**src/rtl/piso_serializer_if.sv**
```systemverilog
// rtl/piso_serializer_if.sv - handshake and serial-output bundle for piso_serializer
//
// Purpose: groups the parallel load handshake and the framed serial output.
// Signals:
//   data_in    W-bit parallel word from the producer
//   load_valid producer has a word on data_in
//   load_ready serializer can accept a word this cycle
//   so         serial data out
//   so_valid   so carries a word bit this cycle
//   busy       word in flight
//   done       one-cycle pulse on the final serial bit of a frame
// Modports: master = producer / monitor side, slave = serializer side.
interface piso_serializer_if #(
  parameter int W = 4
);
  logic [W-1:0] data_in;
  logic         load_valid;
  logic         load_ready;
  logic         so;
  logic         so_valid;
  logic         busy;
  logic         done;

  modport master (
    output data_in, load_valid,
    input  load_ready, so, so_valid, busy, done
  );

  modport slave (
    input  data_in, load_valid,
    output load_ready, so, so_valid, busy, done
  );
endinterface

```
**src/rtl/piso_serializer.sv**
```systemverilog
// rtl/piso_serializer.sv - parallel-in serial-out serializer with valid/ready load
//
// Purpose: accepts a W-bit word over a valid/ready handshake and shifts it out
// one bit per clock on so, MSB or LSB first. All outputs are registered.
// Optional feature macro: PISO_PARITY_EN appends one even-parity bit per frame.
// Ports:
//   clk  rising-edge clock
//   rst  synchronous active-high reset
//   bus  piso_serializer_if.slave (data_in, load_valid in; load_ready, so,
//        so_valid, busy, done out)
// Parameters: W (2..32), MSB_FIRST (1: bit W-1 first), IDLE_BIT (so level when idle).
module piso_serializer #(
  parameter int W         = 4,
  parameter int MSB_FIRST = 1,
  parameter bit IDLE_BIT  = 1'b0
) (
  input  logic                  clk,
  input  logic                  rst,
  piso_serializer_if.slave      bus
);

  localparam int              CW   = $clog2(W + 1);
  localparam logic [CW-1:0]   LAST = CW'(W - 1);

  typedef enum logic [1:0] {
    IDLE,
    SHIFT
`ifdef PISO_PARITY_EN
    , PAR
`endif
  } state_t;

  state_t         state, state_n;
  logic [W-1:0]   shreg, shreg_n;
  logic [CW-1:0]  cnt, cnt_n;
  logic           so_q, so_n;
  logic           so_valid_q, so_valid_n;
  logic           busy_q, busy_n;
  logic           done_q, done_n;
  logic           ready_q, ready_n;
`ifdef PISO_PARITY_EN
  logic           par_q, par_n;
`endif

  always_ff @(posedge clk) begin
    if (rst) begin
      state      <= IDLE;
      shreg      <= '0;
      cnt        <= '0;
      so_q       <= IDLE_BIT;
      so_valid_q <= 1'b0;
      busy_q     <= 1'b0;
      done_q     <= 1'b0;
      ready_q    <= 1'b1;
`ifdef PISO_PARITY_EN
      par_q      <= 1'b0;
`endif
    end else begin
      state      <= state_n;
      shreg      <= shreg_n;
      cnt        <= cnt_n;
      so_q       <= so_n;
      so_valid_q <= so_valid_n;
      busy_q     <= busy_n;
      done_q     <= done_n;
      ready_q    <= ready_n;
`ifdef PISO_PARITY_EN
      par_q      <= par_n;
`endif
    end
  end

  // Next-state logic computes the value each output register will hold in the
  // following cycle, so so/so_valid/done line up with the bit being sent.
  always_comb begin
    state_n    = state;
    shreg_n    = shreg;
    cnt_n      = cnt;
    so_n       = IDLE_BIT;
    so_valid_n = 1'b0;
    done_n     = 1'b0;
`ifdef PISO_PARITY_EN
    par_n      = par_q;
`endif
    case (state)
      IDLE: begin
        if (bus.load_valid && ready_q) begin
          state_n    = SHIFT;
          shreg_n    = bus.data_in;
          cnt_n      = '0;
          so_n       = (MSB_FIRST != 0) ? bus.data_in[W-1] : bus.data_in[0];
          so_valid_n = 1'b1;
`ifdef PISO_PARITY_EN
          par_n      = ^bus.data_in;
`endif
        end
      end
      SHIFT: begin
        if (cnt == LAST) begin
`ifdef PISO_PARITY_EN
          state_n    = PAR;
          so_n       = par_q;
          so_valid_n = 1'b1;
          done_n     = 1'b1;
`else
          state_n    = IDLE;
`endif
        end else begin
          // so already shows the current bit; present the next one.
          cnt_n      = cnt + CW'(1);
          so_valid_n = 1'b1;
          if (MSB_FIRST != 0) begin
            shreg_n = shreg << 1;
            so_n    = shreg[W-2];
          end else begin
            shreg_n = shreg >> 1;
            so_n    = shreg[1];
          end
`ifndef PISO_PARITY_EN
          done_n     = (cnt == CW'(W - 2));
`endif
        end
      end
`ifdef PISO_PARITY_EN
      PAR: begin
        state_n = IDLE;
      end
`endif
      default: begin
        state_n = IDLE;
      end
    endcase
    busy_n  = (state_n != IDLE);
    ready_n = (state_n == IDLE);
  end

  assign bus.so         = so_q;
  assign bus.so_valid   = so_valid_q;
  assign bus.busy       = busy_q;
  assign bus.done       = done_q;
  assign bus.load_ready = ready_q;

endmodule

```
**src/flat_wrapper.sv**
```systemverilog
// flat-port wrapper written by rule: the top's interface ports become plain ports
module piso_serializer_flat 
#(
  parameter int W         = 4,
  parameter int MSB_FIRST = 1,
  parameter bit IDLE_BIT  = 1'b0
)
  (clk, rst, bus_data_in, bus_load_valid, bus_load_ready, bus_so, bus_so_valid, bus_busy, bus_done);
  piso_serializer_if #(.W(W)) bus_i ();
  input  logic clk;
  input  logic rst;
  input wire logic [$bits(bus_i.data_in)-1:0] bus_data_in;
  input wire logic [$bits(bus_i.load_valid)-1:0] bus_load_valid;
  output wire logic [$bits(bus_i.load_ready)-1:0] bus_load_ready;
  output wire logic [$bits(bus_i.so)-1:0] bus_so;
  output wire logic [$bits(bus_i.so_valid)-1:0] bus_so_valid;
  output wire logic [$bits(bus_i.busy)-1:0] bus_busy;
  output wire logic [$bits(bus_i.done)-1:0] bus_done;
  assign bus_i.data_in = bus_data_in;
  assign bus_i.load_valid = bus_load_valid;
  assign bus_load_ready = bus_i.load_ready;
  assign bus_so = bus_i.so;
  assign bus_so_valid = bus_i.so_valid;
  assign bus_busy = bus_i.busy;
  assign bus_done = bus_i.done;
  piso_serializer #(.W(W), .MSB_FIRST(MSB_FIRST), .IDLE_BIT(IDLE_BIT)) u_core (.clk(clk), .rst(rst), .bus(bus_i));
endmodule
```
**config.mk**
```make
export PLATFORM = ihp-sg13g2
export DESIGN_NAME = piso_serializer_flat
export DESIGN_NICKNAME = d
export VERILOG_FILES = /design/src/rtl/piso_serializer_if.sv /design/src/rtl/piso_serializer.sv /design/src/flat_wrapper.sv
export SDC_FILE = /design/constraint.sdc
export NUM_CORES = 1
export LEC_CHECK = 0
export ABC_AREA = 1
export BUFFER_PORTS_ARGS = -buffer_cell sg13g2_buf_2
export CORE_AREA = 20 20 83 86
export DETAILED_ROUTE_END_ITERATION = 8
export DIE_AREA = 0 0 103 106
export PLACE_DENSITY = 0.38
export SLEW_MARGIN = 20
export SYNTH_ARGS = -nofsm -noshare
export SYNTH_HDL_FRONTEND = slang
export SYNTH_SLANG_ARGS = --single-unit
```
**constraint.sdc**
```tcl
create_clock -name clk -period 1.1 [get_ports clk]
set_input_delay 0.11 -clock clk [delete_from_list [all_inputs] [get_ports clk]]
set_output_delay 0.11 -clock clk [all_outputs]
set_load 0.01 [all_outputs]
```
-- Word level (Yosys, flattened, before mapping)
Cells that the tools add are included.
- $add $sub $neg: 1
- equal/unequal tests: 5
- reductions and logical operators: 7
- muxes and demuxes: 15
- bitwise logic cells: 1
- operators with widths (kind ; count):
    3-bit two-way mux ; 4
    3-bit case mux with 2 select lines ; 2
    3-bit by 2-bit == test with 1-bit output, second input constant ; 2
    2-bit zero test ; 2
    1-bit two-way mux ; 4
    2-bit two-way mux ; 2
    1-bit case mux with 2 select lines ; 2
    2-bit case mux with 2 select lines ; 1
    2-bit nonzero test ; 2
    3-bit by 1-bit adder with 3-bit output, second input constant ; 1
    3-bit AND reduction ; 1
    3-bit OR reduction ; 1
    2-bit by 1-bit == test with 1-bit output, second input constant ; 1
    2-bit by 1-bit inequality test with 1-bit output, second input constant ; 1
    2-bit inequality test, second input constant ; 1
    1-bit logical AND ; 1
    1-bit NOT ; 1
- output and inout port bits: 5
- bits in registers: 13
- input port bits: 7

-- Longest topological paths before layout
Gate-level depths: netlist (run 1).
- depth in word-level cells: 4
- depth in mapped cells: 6
- gate-level depth less buffers: 6

-- Worst setup path after synthesis (run 1)
OpenSTA, ideal clock, no wires.
- path kind: flip-flop to flip-flop
- start: register u_core.bus.busy (netlist name)
- end: register u_core.shreg[0]
- stages on the path, launching flop included: 6
- slack: 0.253 ns
- library setup time: 0.120 ns
- period minus slack after synthesis: 0.847 ns
- arrival: 0.727 ns
- buffers on the path: 0
- cells stage by stage: dfrbpq_1 -> inv_8 -> nand3_1 -> inv_1 -> nand4_1 -> nand2_1
- RTL lines (element ; line ; source):
    end signal, assigned ; piso_serializer.sv:60 ; shreg <= shreg_n;
    end, declared ; piso_serializer.sv:34 ; logic [W-1:0] shreg, shreg_n;

==> results of run 1 <==
-- state kept, by name (all words and copies together) (netlist names) --
name and count:
u_core.bus.busy 1, u_core.shreg 3, u_core.bus.so 1, u_core.bus.done 1, u_core.bus.load_ready 1, u_core.cnt 3
-- worst paths after layout --
kind | from | endpoint | depth (start not counted)
worst min-delay path | rst | u_core.bus.so | 2
worst max-delay path | u_core.bus.busy | u_core.cnt[0] | 4
worst min register to register | u_core.cnt[2] | u_core.cnt[2] | 2
worst max register to register | u_core.bus.busy | u_core.cnt[0] | 4
-- area by class of cell --
type	instances	share of cell area
multi-input combinational	32	0.294
tie	10	0.0683
clock buffer	3	0.0256
sequential	10	0.461
inverter	5	0.0375
timing repair buffer	14	0.114
-- stage by stage --
stage | instance area [sq um] | hold WS [ps] | setup WS (ps) | total power, mW | util
finish | 1060 | 67.9 | 175 | 0.727 | 0.282
global route | 1060 | 49.9 | 49.3 | 0.761 | 0.282
CTS | 1060 | 58.6 | 157 | 0.737 | 0.282
detailed placement | 1040 | 235 | 177 | 0.609 | 0.275
global placement | 1040 | 232 | 205 | 0.610 | 0.275
floorplan | 929 | 163 | 253 | 0.578 | -
-- where the power goes --
part           switching, mW  internal [mW]
Sequential            0.0144          0.513
Clock                 0.0736         0.0543
Combinational         0.0394         0.0318
-- synthesized netlist by cell type (all sizes together) --
master,number
buf,2
nand3,7
o21ai,2
tiehi,1
dfrbpq,10
and4,1
nand2,10
nand4,6
nor3,1
a21oi,1
mux2,2
inv,5
nor2b,1
nor2,1
-- per-layer routing --
metal,GRT usage,wire (microns),vias to the layer above
Metal1,-,-,219
Metal2,0.0538,718,169
Metal3,0.0438,828,2
Metal4,0,2,0
Metal5,0,0,-
-- critical path: cells and delay by family, from the launching register on --
kind          cells  cell delay, ps
simple gates      4             460
flops             1             340
-- kinds of logic (layout without fill, tap and decap cells) --
family | Yosys count | count (layout) | synth area share
buf+inv | 7 | 22 | 0.0630
mux | 2 | 2 | 0.0462
other cells | 1 | 10 | 0.00840
flops | 10 | 10 | 0.567
simple gates | 27 | 27 | 0.284
compound gates | 3 | 3 | 0.0315
==> out/metrics.cfg, run 1 <==
[run_status]
outcome = completed

[cts]
htree_num_levels = 1
cts.sinks = 10
clk_pin_slew_ps = 60
cts_buffer_depth = 2
post_cts_resized = 0
cts_tree = done
cts_buffers = 3
holdBufCountCts = 0
ctsRootBufferMaster = buf_2
clk_latency_ps = 160
cts_setup_buffers = 0

[drt]
wirelength_mm = 1.55
ant_nets = 0
post_drt_wl_per_cell_microns = 20.9
firstDrtPassIters = 3
dr_total_vias = 390
drt_iter0_drc = 35
remaining_drc_errors = 0
via_per_inst = 5.27

[cells_and_area]
final_nets = 83
num-fill-cells = 273
final_common_cell = buf_2
seq_area_sq_um = 490
area_growth_pct = 23.1
multi_input_area_sq_um = 312
diodes = 0
most-common-layout-cells = buf_2, dfrbpq_1, tiehi
final_cells = 74
drive_gt1_frac = 0.243

[floorplanning]
rows = 16
nWellTaps = 0
io_pins = 12
core_area_sq_mm = 0.00377
die_w_microns = 103
die_h_microns = 106
start_util = 0.229
die-area_sq_mm = 0.0109

[worst_setup_path]
cp_cell_sequence = nand2_1, nand2_2, nand3_1, nand2_1
cp_data_required_time_ps = 1150
cp-end-kind = flop
cpMostUsedCell = nand2_1
arrival_ps = 970
path_max_fanout = 8
slowest_delay_ps = 340
worstSetupPathType = flop to flop
slowest_stage = dfrbpq_1
rrSetupSlack_ps = 170
startpoint_type = flop

[grt]
track_usage = 0.0241
overflow = 0
antenna_found_initial = 0
grt_pass1_wl_mm = 2.64
grt_pass1_vias = 453
grt_max_degree = 9

[sta]
fmax_ghz = 1.08
fin_tns_setup_ps = 0
fanout_violations = 0
min_period_over_period = 0.841
min_period_ps = 925
rsz0062_at_grt = false
drv_slew = 0
setup_viol = 0
max_slew_margin = 0.902
hold_viol_final = 0
fin_skew_ps = 3.21
tightest_slew_ps = 245

[synth]
avgSynthCellArea_sq_um = 17.3
netlist_instances = 50
synth_top_cell_by_area = dfrbpq_1
netlist.area_leader.share = 0.567
synth-seq-cells = 10
synth_cell_types = 16
synth_area_leaders = dfrbpq_1, nand2_1, nand4_1
synthesis.area_sq_um = 864
ys_warn_count = 1
synth-seq-area-share = 0.567

[place]
port_buffers = 11
gp_congestion = 0.493
hpwl_mm = 1.27
placed_cells = 71

[flow_run]
maxCapViolations = 0

[pwr]
peakVddDrop_mv = 2.92
power_density_mw_per_mm2 = 683
p_leak_nw = 169

[min_path]
hp-class = input port to flop

Power figures use the tool's default switching activity.
==> run 2, diff against run 1 <==
==> constraint.sdc (replaced) <==
create_clock -name clk -period 1 [get_ports clk]
set_input_delay 0.1 -clock clk [delete_from_list [all_inputs] [get_ports clk]]
set_output_delay 0.1 -clock clk [all_outputs]
set_load 0.01 [all_outputs]
==> out/metrics.cfg, run 2 (synthesis results as in run 1) <==
[grt]
antenna_found_initial = 0
grt_pass1_wl_mm = 2.48
grt_pass1_vias = 442
track_usage = 0.0227
grt_max_degree = 8
overflow = 0

[place]
dpl_cell_area_sq_mm = 0.00104
gp_congestion = 0.502
hpwl_mm = 1.25
port_buffers = 11

[worst_setup_path]
crit_start = u_core.bus.busy
worstSetupPathType = flop to flop
cp_data_required_time_ps = 1050
r2r_cells = 5
slowest_stage = dfrbpq_1
rrSetupSlack_ps = 140
cp_num_buf_inv = 2
startpoint_type = flop
cp_cell_sequence = inv_8, nand3_1, inv_1, nand4_1, nand2_1
arrival_ps = 910
path_max_fanout = 5
critPathCapture = u_core.shreg[0]
cp-end-kind = flop
cp.depth = 5
r2r-end = u_core.shreg[0]
path_delay_family = simple AND/OR/NAND/NOR gates
r2r-start = u_core.bus.busy
slowest_delay_ps = 260

[sta]
fmax_ghz = 1.16
hold_viol_final = 0
setup_viol = 0
fin_tns_setup_ps = 0
rsz0062_at_grt = false
fanout_violations = 0
min_period_over_period = 0.862
tightest_slew_ps = 198
fin_skew_ps = 3.50
drv_slew = 0
min_period_ps = 862
max_slew_margin = 0.921

[cts]
ctsRootBufferMaster = buf_2
cts_setup_buffers = 0
clk_latency_ps = 160
clk_pin_slew_ps = 60
cts_tree = done
cts_buffers = 3
cts_buffer_depth = 2
cts.sinks = 10
holdBufCountCts = 0
post_cts_resized = 0
htree_num_levels = 1

[drt]
remaining_drc_errors = 0
firstDrtPassIters = 2
wirelength_mm = 1.54
post_drt_wl_per_cell_microns = 20.8
dr_total_vias = 385
drt_iter0_drc = 18
ant_nets = 0
via_per_inst = 5.20

[cells_and_area]
final_common_cell = buf_2
multi_input_area_sq_um = 312
most-common-layout-cells = buf_2, dfrbpq_1, tiehi
diodes = 0
area_growth_pct = 23.3
final_nets = 83
drive_gt1_frac = 0.257
seq_area_sq_um = 490
top_regs = u_core.cnt: 3 flops, u_core.shreg: 3 flops
num-fill-cells = 271
final_cell_area_sq_mm = 0.00107

[floorplanning]
start_util = 0.229
core_area_sq_mm = 0.00377
die_w_microns = 103
io_pins = 12
die_h_microns = 106
die-area_sq_mm = 0.0109
rows = 16
nWellTaps = 0

[flow_run]
maxCapViolations = 0

[pwr]
peakVddDrop_mv = 1.96
power_density_mw_per_mm2 = 754
p_leak_nw = 169

[run_status]
outcome = completed

[min_path]
hp-class = input port to flop

==> run 2: cell types whose count changed in the layout (fill, tap and decap cells not counted) <==
cell / before / now
buf_1: 3 / 2
buf_2: 14 / 15
==> run 2: per-layer routing <==
layer	vias to the layer above	wire length, microns	global-route usage
Metal1	218	-	-
Metal2	167	735	0.0524
Metal3	0	803	0.0402
Metal4	0	0	0
Metal5	-	0	0
==> run 2: power by group <==
| part | total, mW | internal (mW) | switching (mW) |
|---|---|---|---|
| logic | 0.0824 | 0.0355 | 0.0468 |
| clock network | 0.144 | 0.0598 | 0.0843 |
| registers | 0.576 | 0.564 | 0.0124 |
| total | 0.803 | 0.659 | 0.143 |
==> run 2: how the worst min path moves through the flow <==
stage | slack (ps) | startpoint | end | depth (start not counted)
CTS | 50 | rst | u_core.bus.so | 2
global placement | 230 | rst | u_core.bus.so | 2
floorplan | 150 | rst | u_core.bus.so | 1
detailed placement | 230 | rst | u_core.bus.so | 2
finish | 50 | rst | u_core.bus.so | 2
global route | 40 | rst | u_core.bus.so | 2
==> run 2: cell type report <==
cell class,instances,share of cell area
inverters,5,0.0375
flip-flops and latches,10,0.460
multi-input cells,32,0.293
tie cells,10,0.0681
clock buffers,3,0.0256
repair buffers,14,0.116
==> run 2: stage by stage <==
stage / setup slack, ps / instances / util / hold WS (ps) / power, mW
2_1_floorplan: 153 / 59 / - / 153 / 0.635
3_3_place_gp: 137 / 71 / 0.275 / 226 / 0.671
3_5_place_dp: 147 / 71 / 0.275 / 227 / 0.670
4_1_cts: 130 / 74 / 0.282 / 47.7 / 0.812
5_1_grt: 24.3 / 74 / 0.282 / 40.1 / 0.839
6_report: 138 / 74 / 0.282 / 51.2 / 0.803
==> run 3, diff against run 2 <==
--- a/config.mk
+++ b/config.mk
@@ -5,12 +5,11 @@
 export SDC_FILE = /design/constraint.sdc
 export NUM_CORES = 1
 export LEC_CHECK = 0
-export ABC_AREA = 1
 export BUFFER_PORTS_ARGS = -buffer_cell sg13g2_buf_2
 export CORE_AREA = 20 20 83 86
 export DETAILED_ROUTE_END_ITERATION = 8
 export DIE_AREA = 0 0 103 106
-export PLACE_DENSITY = 0.38
+export PLACE_DENSITY = 0.37
 export SLEW_MARGIN = 20
 export SYNTH_ARGS = -nofsm -noshare
 export SYNTH_HDL_FRONTEND = slang
==> out/metrics.cfg, run 3 <==
[worst_setup_path]
cp_cell_sequence = inv_1, o21ai_1, mux2_1
worstSetupPathType = flop to flop
startpoint_type = flop
slowest_stage = dfrbpq_1
slowest_delay_ps = 250
path_max_fanout = 6
cp-end-kind = flop
cp_data_required_time_ps = 1050
arrival_ps = 940

[drt]
wl_metal3_microns = 679
dr_total_vias = 355
via_per_inst = 4.86
wirelength_mm = 1.46
wl_metal4_microns = 0
wl_metal2_microns = 784
highest-signal-layer = Metal3
firstDrtPassIters = 4
drt_iter0_drc = 31
ant_nets = 0
post_drt_wl_per_cell_microns = 20.0
remaining_drc_errors = 0

[floorplanning]
die_h_microns = 106
core_area_sq_mm = 0.00377
rows = 16
start_util = 0.225
nWellTaps = 0
die_w_microns = 103
io_pins = 12
die-area_sq_mm = 0.0109

[sta]
fanout_violations = 0
hold_viol_final = 0
fmax_ghz = 1.12
fin_hold_ws_ps = 118
min_period_ps = 894
fin_skew_ps = 2.48
rsz0062_at_grt = false
drv_slew = 0
worst_slack_ps = 106
min_period_over_period = 0.894
max_slew_margin = 0.924
fin_tns_setup_ps = 0
tightest_slew_ps = 192
setup_viol = 0

[synth]
netlist_instances = 47
netlist.area_leader.share = 0.578
synth_ff_type = dfrbpq_1
synth_cell_types = 19
ys_top_cells_by_count = dfrbpq_1, a21oi_1, nand2_1
avgSynthCellArea_sq_um = 18.0
synthesis.area_sq_um = 847
synth_most_common_cell = dfrbpq_1
synth_top_cell_by_area = dfrbpq_1
synth-seq-area-share = 0.578
ys_warn_count = 1
synth_area_leaders = dfrbpq_1, a21oi_1, mux2_1
synth-seq-cells = 10

[cts]
cts_buffers = 3
ctsRootBufferMaster = buf_2
htree_num_levels = 1
clk_latency_ps = 160
cts.sinks = 10
clk_pin_slew_ps = 60
cts_tree = done
cts_buffer_depth = 2

[pwr]
power_density_mw_per_mm2 = 740
p_leak_nw = 169
peakVddDrop_mv = 3.52
total_power_mw = 0.787

[grt]
antenna_found_initial = 0
overflow = 0
grt_pass1_wl_mm = 2.35
track_usage = 0.0211
grt_max_degree = 9
grt_pass1_vias = 399

[cells_and_area]
drive_gt1_frac = 0.219
final_common_cell = buf_2
top_regs = u_core.cnt: 3 flops, u_core.shreg: 3 flops
diodes = 0
most-common-layout-cells = buf_2, tiehi, dfrbpq_1
area_growth_pct = 25.5
final_cell_area_sq_mm = 0.00106
multi_input_area_sq_um = 332
num-fill-cells = 271
final_nets = 82
seq_area_sq_um = 492

[run_status]
outcome = completed

[place]
dpl_cell_area_sq_mm = 0.00102
port_buffers = 11
place_ws_ps = 62.8
gp_congestion = 0.479
hpwl_mm = 1.18

[min_path]
hp-class = input port to flop

[flow_run]
maxCapViolations = 0

-- run 3: cell types whose count changed after synthesis, sizes merged, moves of 2 or more --
cell,previous run,this run
a21oi,1,7
nand3,7,2
nand2,10,5
a21o,0,2
nand4,6,1
inv,5,2
nand2b,0,3
-- run 3: report_power, final --
part,internal [mW],switching [mW],total [mW]
clock,0.0596,0.0786,0.138
combinational,0.0375,0.0375,0.0751
sequential,0.563,0.0107,0.574
total,0.660,0.127,0.787
-- run 3: worst paths after layout --
| path | startpoint | endpoint | slack [ps] | depth (start not counted) |
|---|---|---|---|---|
| max | u_core.bus.busy | u_core.shreg[1] | 110 | 3 |
| min | bus_data_in[0] | u_core.shreg[0] | 120 | 3 |
| max reg2reg | u_core.bus.busy | u_core.shreg[1] | 110 | 3 |
| min reg2reg | u_core.cnt[2] | u_core.cnt[2] | 290 | 2 |
-- run 3: cell families after synthesis --
family / count (synthesis) / share of synthesized area
AND/OR/NAND/NOR: 18 / 0.188
AO/OA/AOI/OAI: 12 / 0.137
flip-flops: 10 / 0.578
multiplexers: 3 / 0.0664
buffers and inverters: 3 / 0.0214
other: 1 / 0.00857
-- run 3: routing by layer --
metal / up-vias / track usage
Metal5: - / 0
Metal4: 0 / 0
Metal3: 0 / 0.0349
Metal2: 143 / 0.0520
Metal1: 212 / -
-- run 3: repair_timing --
action,4_1_cts,5_1_grt
hold buffers,0,0
setup buffers,0,2
resized for setup,0,1
setup endpoints to repair,0,2
-- run 3: final cells by class --
type / instances / share of cell area
flip-flops and latches: 10 / 0.462
multi-input cells: 33 / 0.312
repair buffers: 15 / 0.121
tie cells: 10 / 0.0683
clock buffers: 3 / 0.0256
inverters: 2 / 0.0102
-- run 3: per-stage QoR --
stage	util	cells
final	0.282	73
after global placement	0.270	68
after detailed placement	0.270	68
after global routing	0.282	73
after floorplan	-	56
after CTS	0.277	71
-- run 3: worst max-delay path: cells and delay by family (launching register included) --
| kind | cells | cell delay [ps] |
|---|---|---|
| AO/OA/AOI/OAI | 1 | 200 |
| buffers and inverters | 1 | 130 |
| multiplexers | 1 | 200 |
| flip-flops | 1 | 250 |
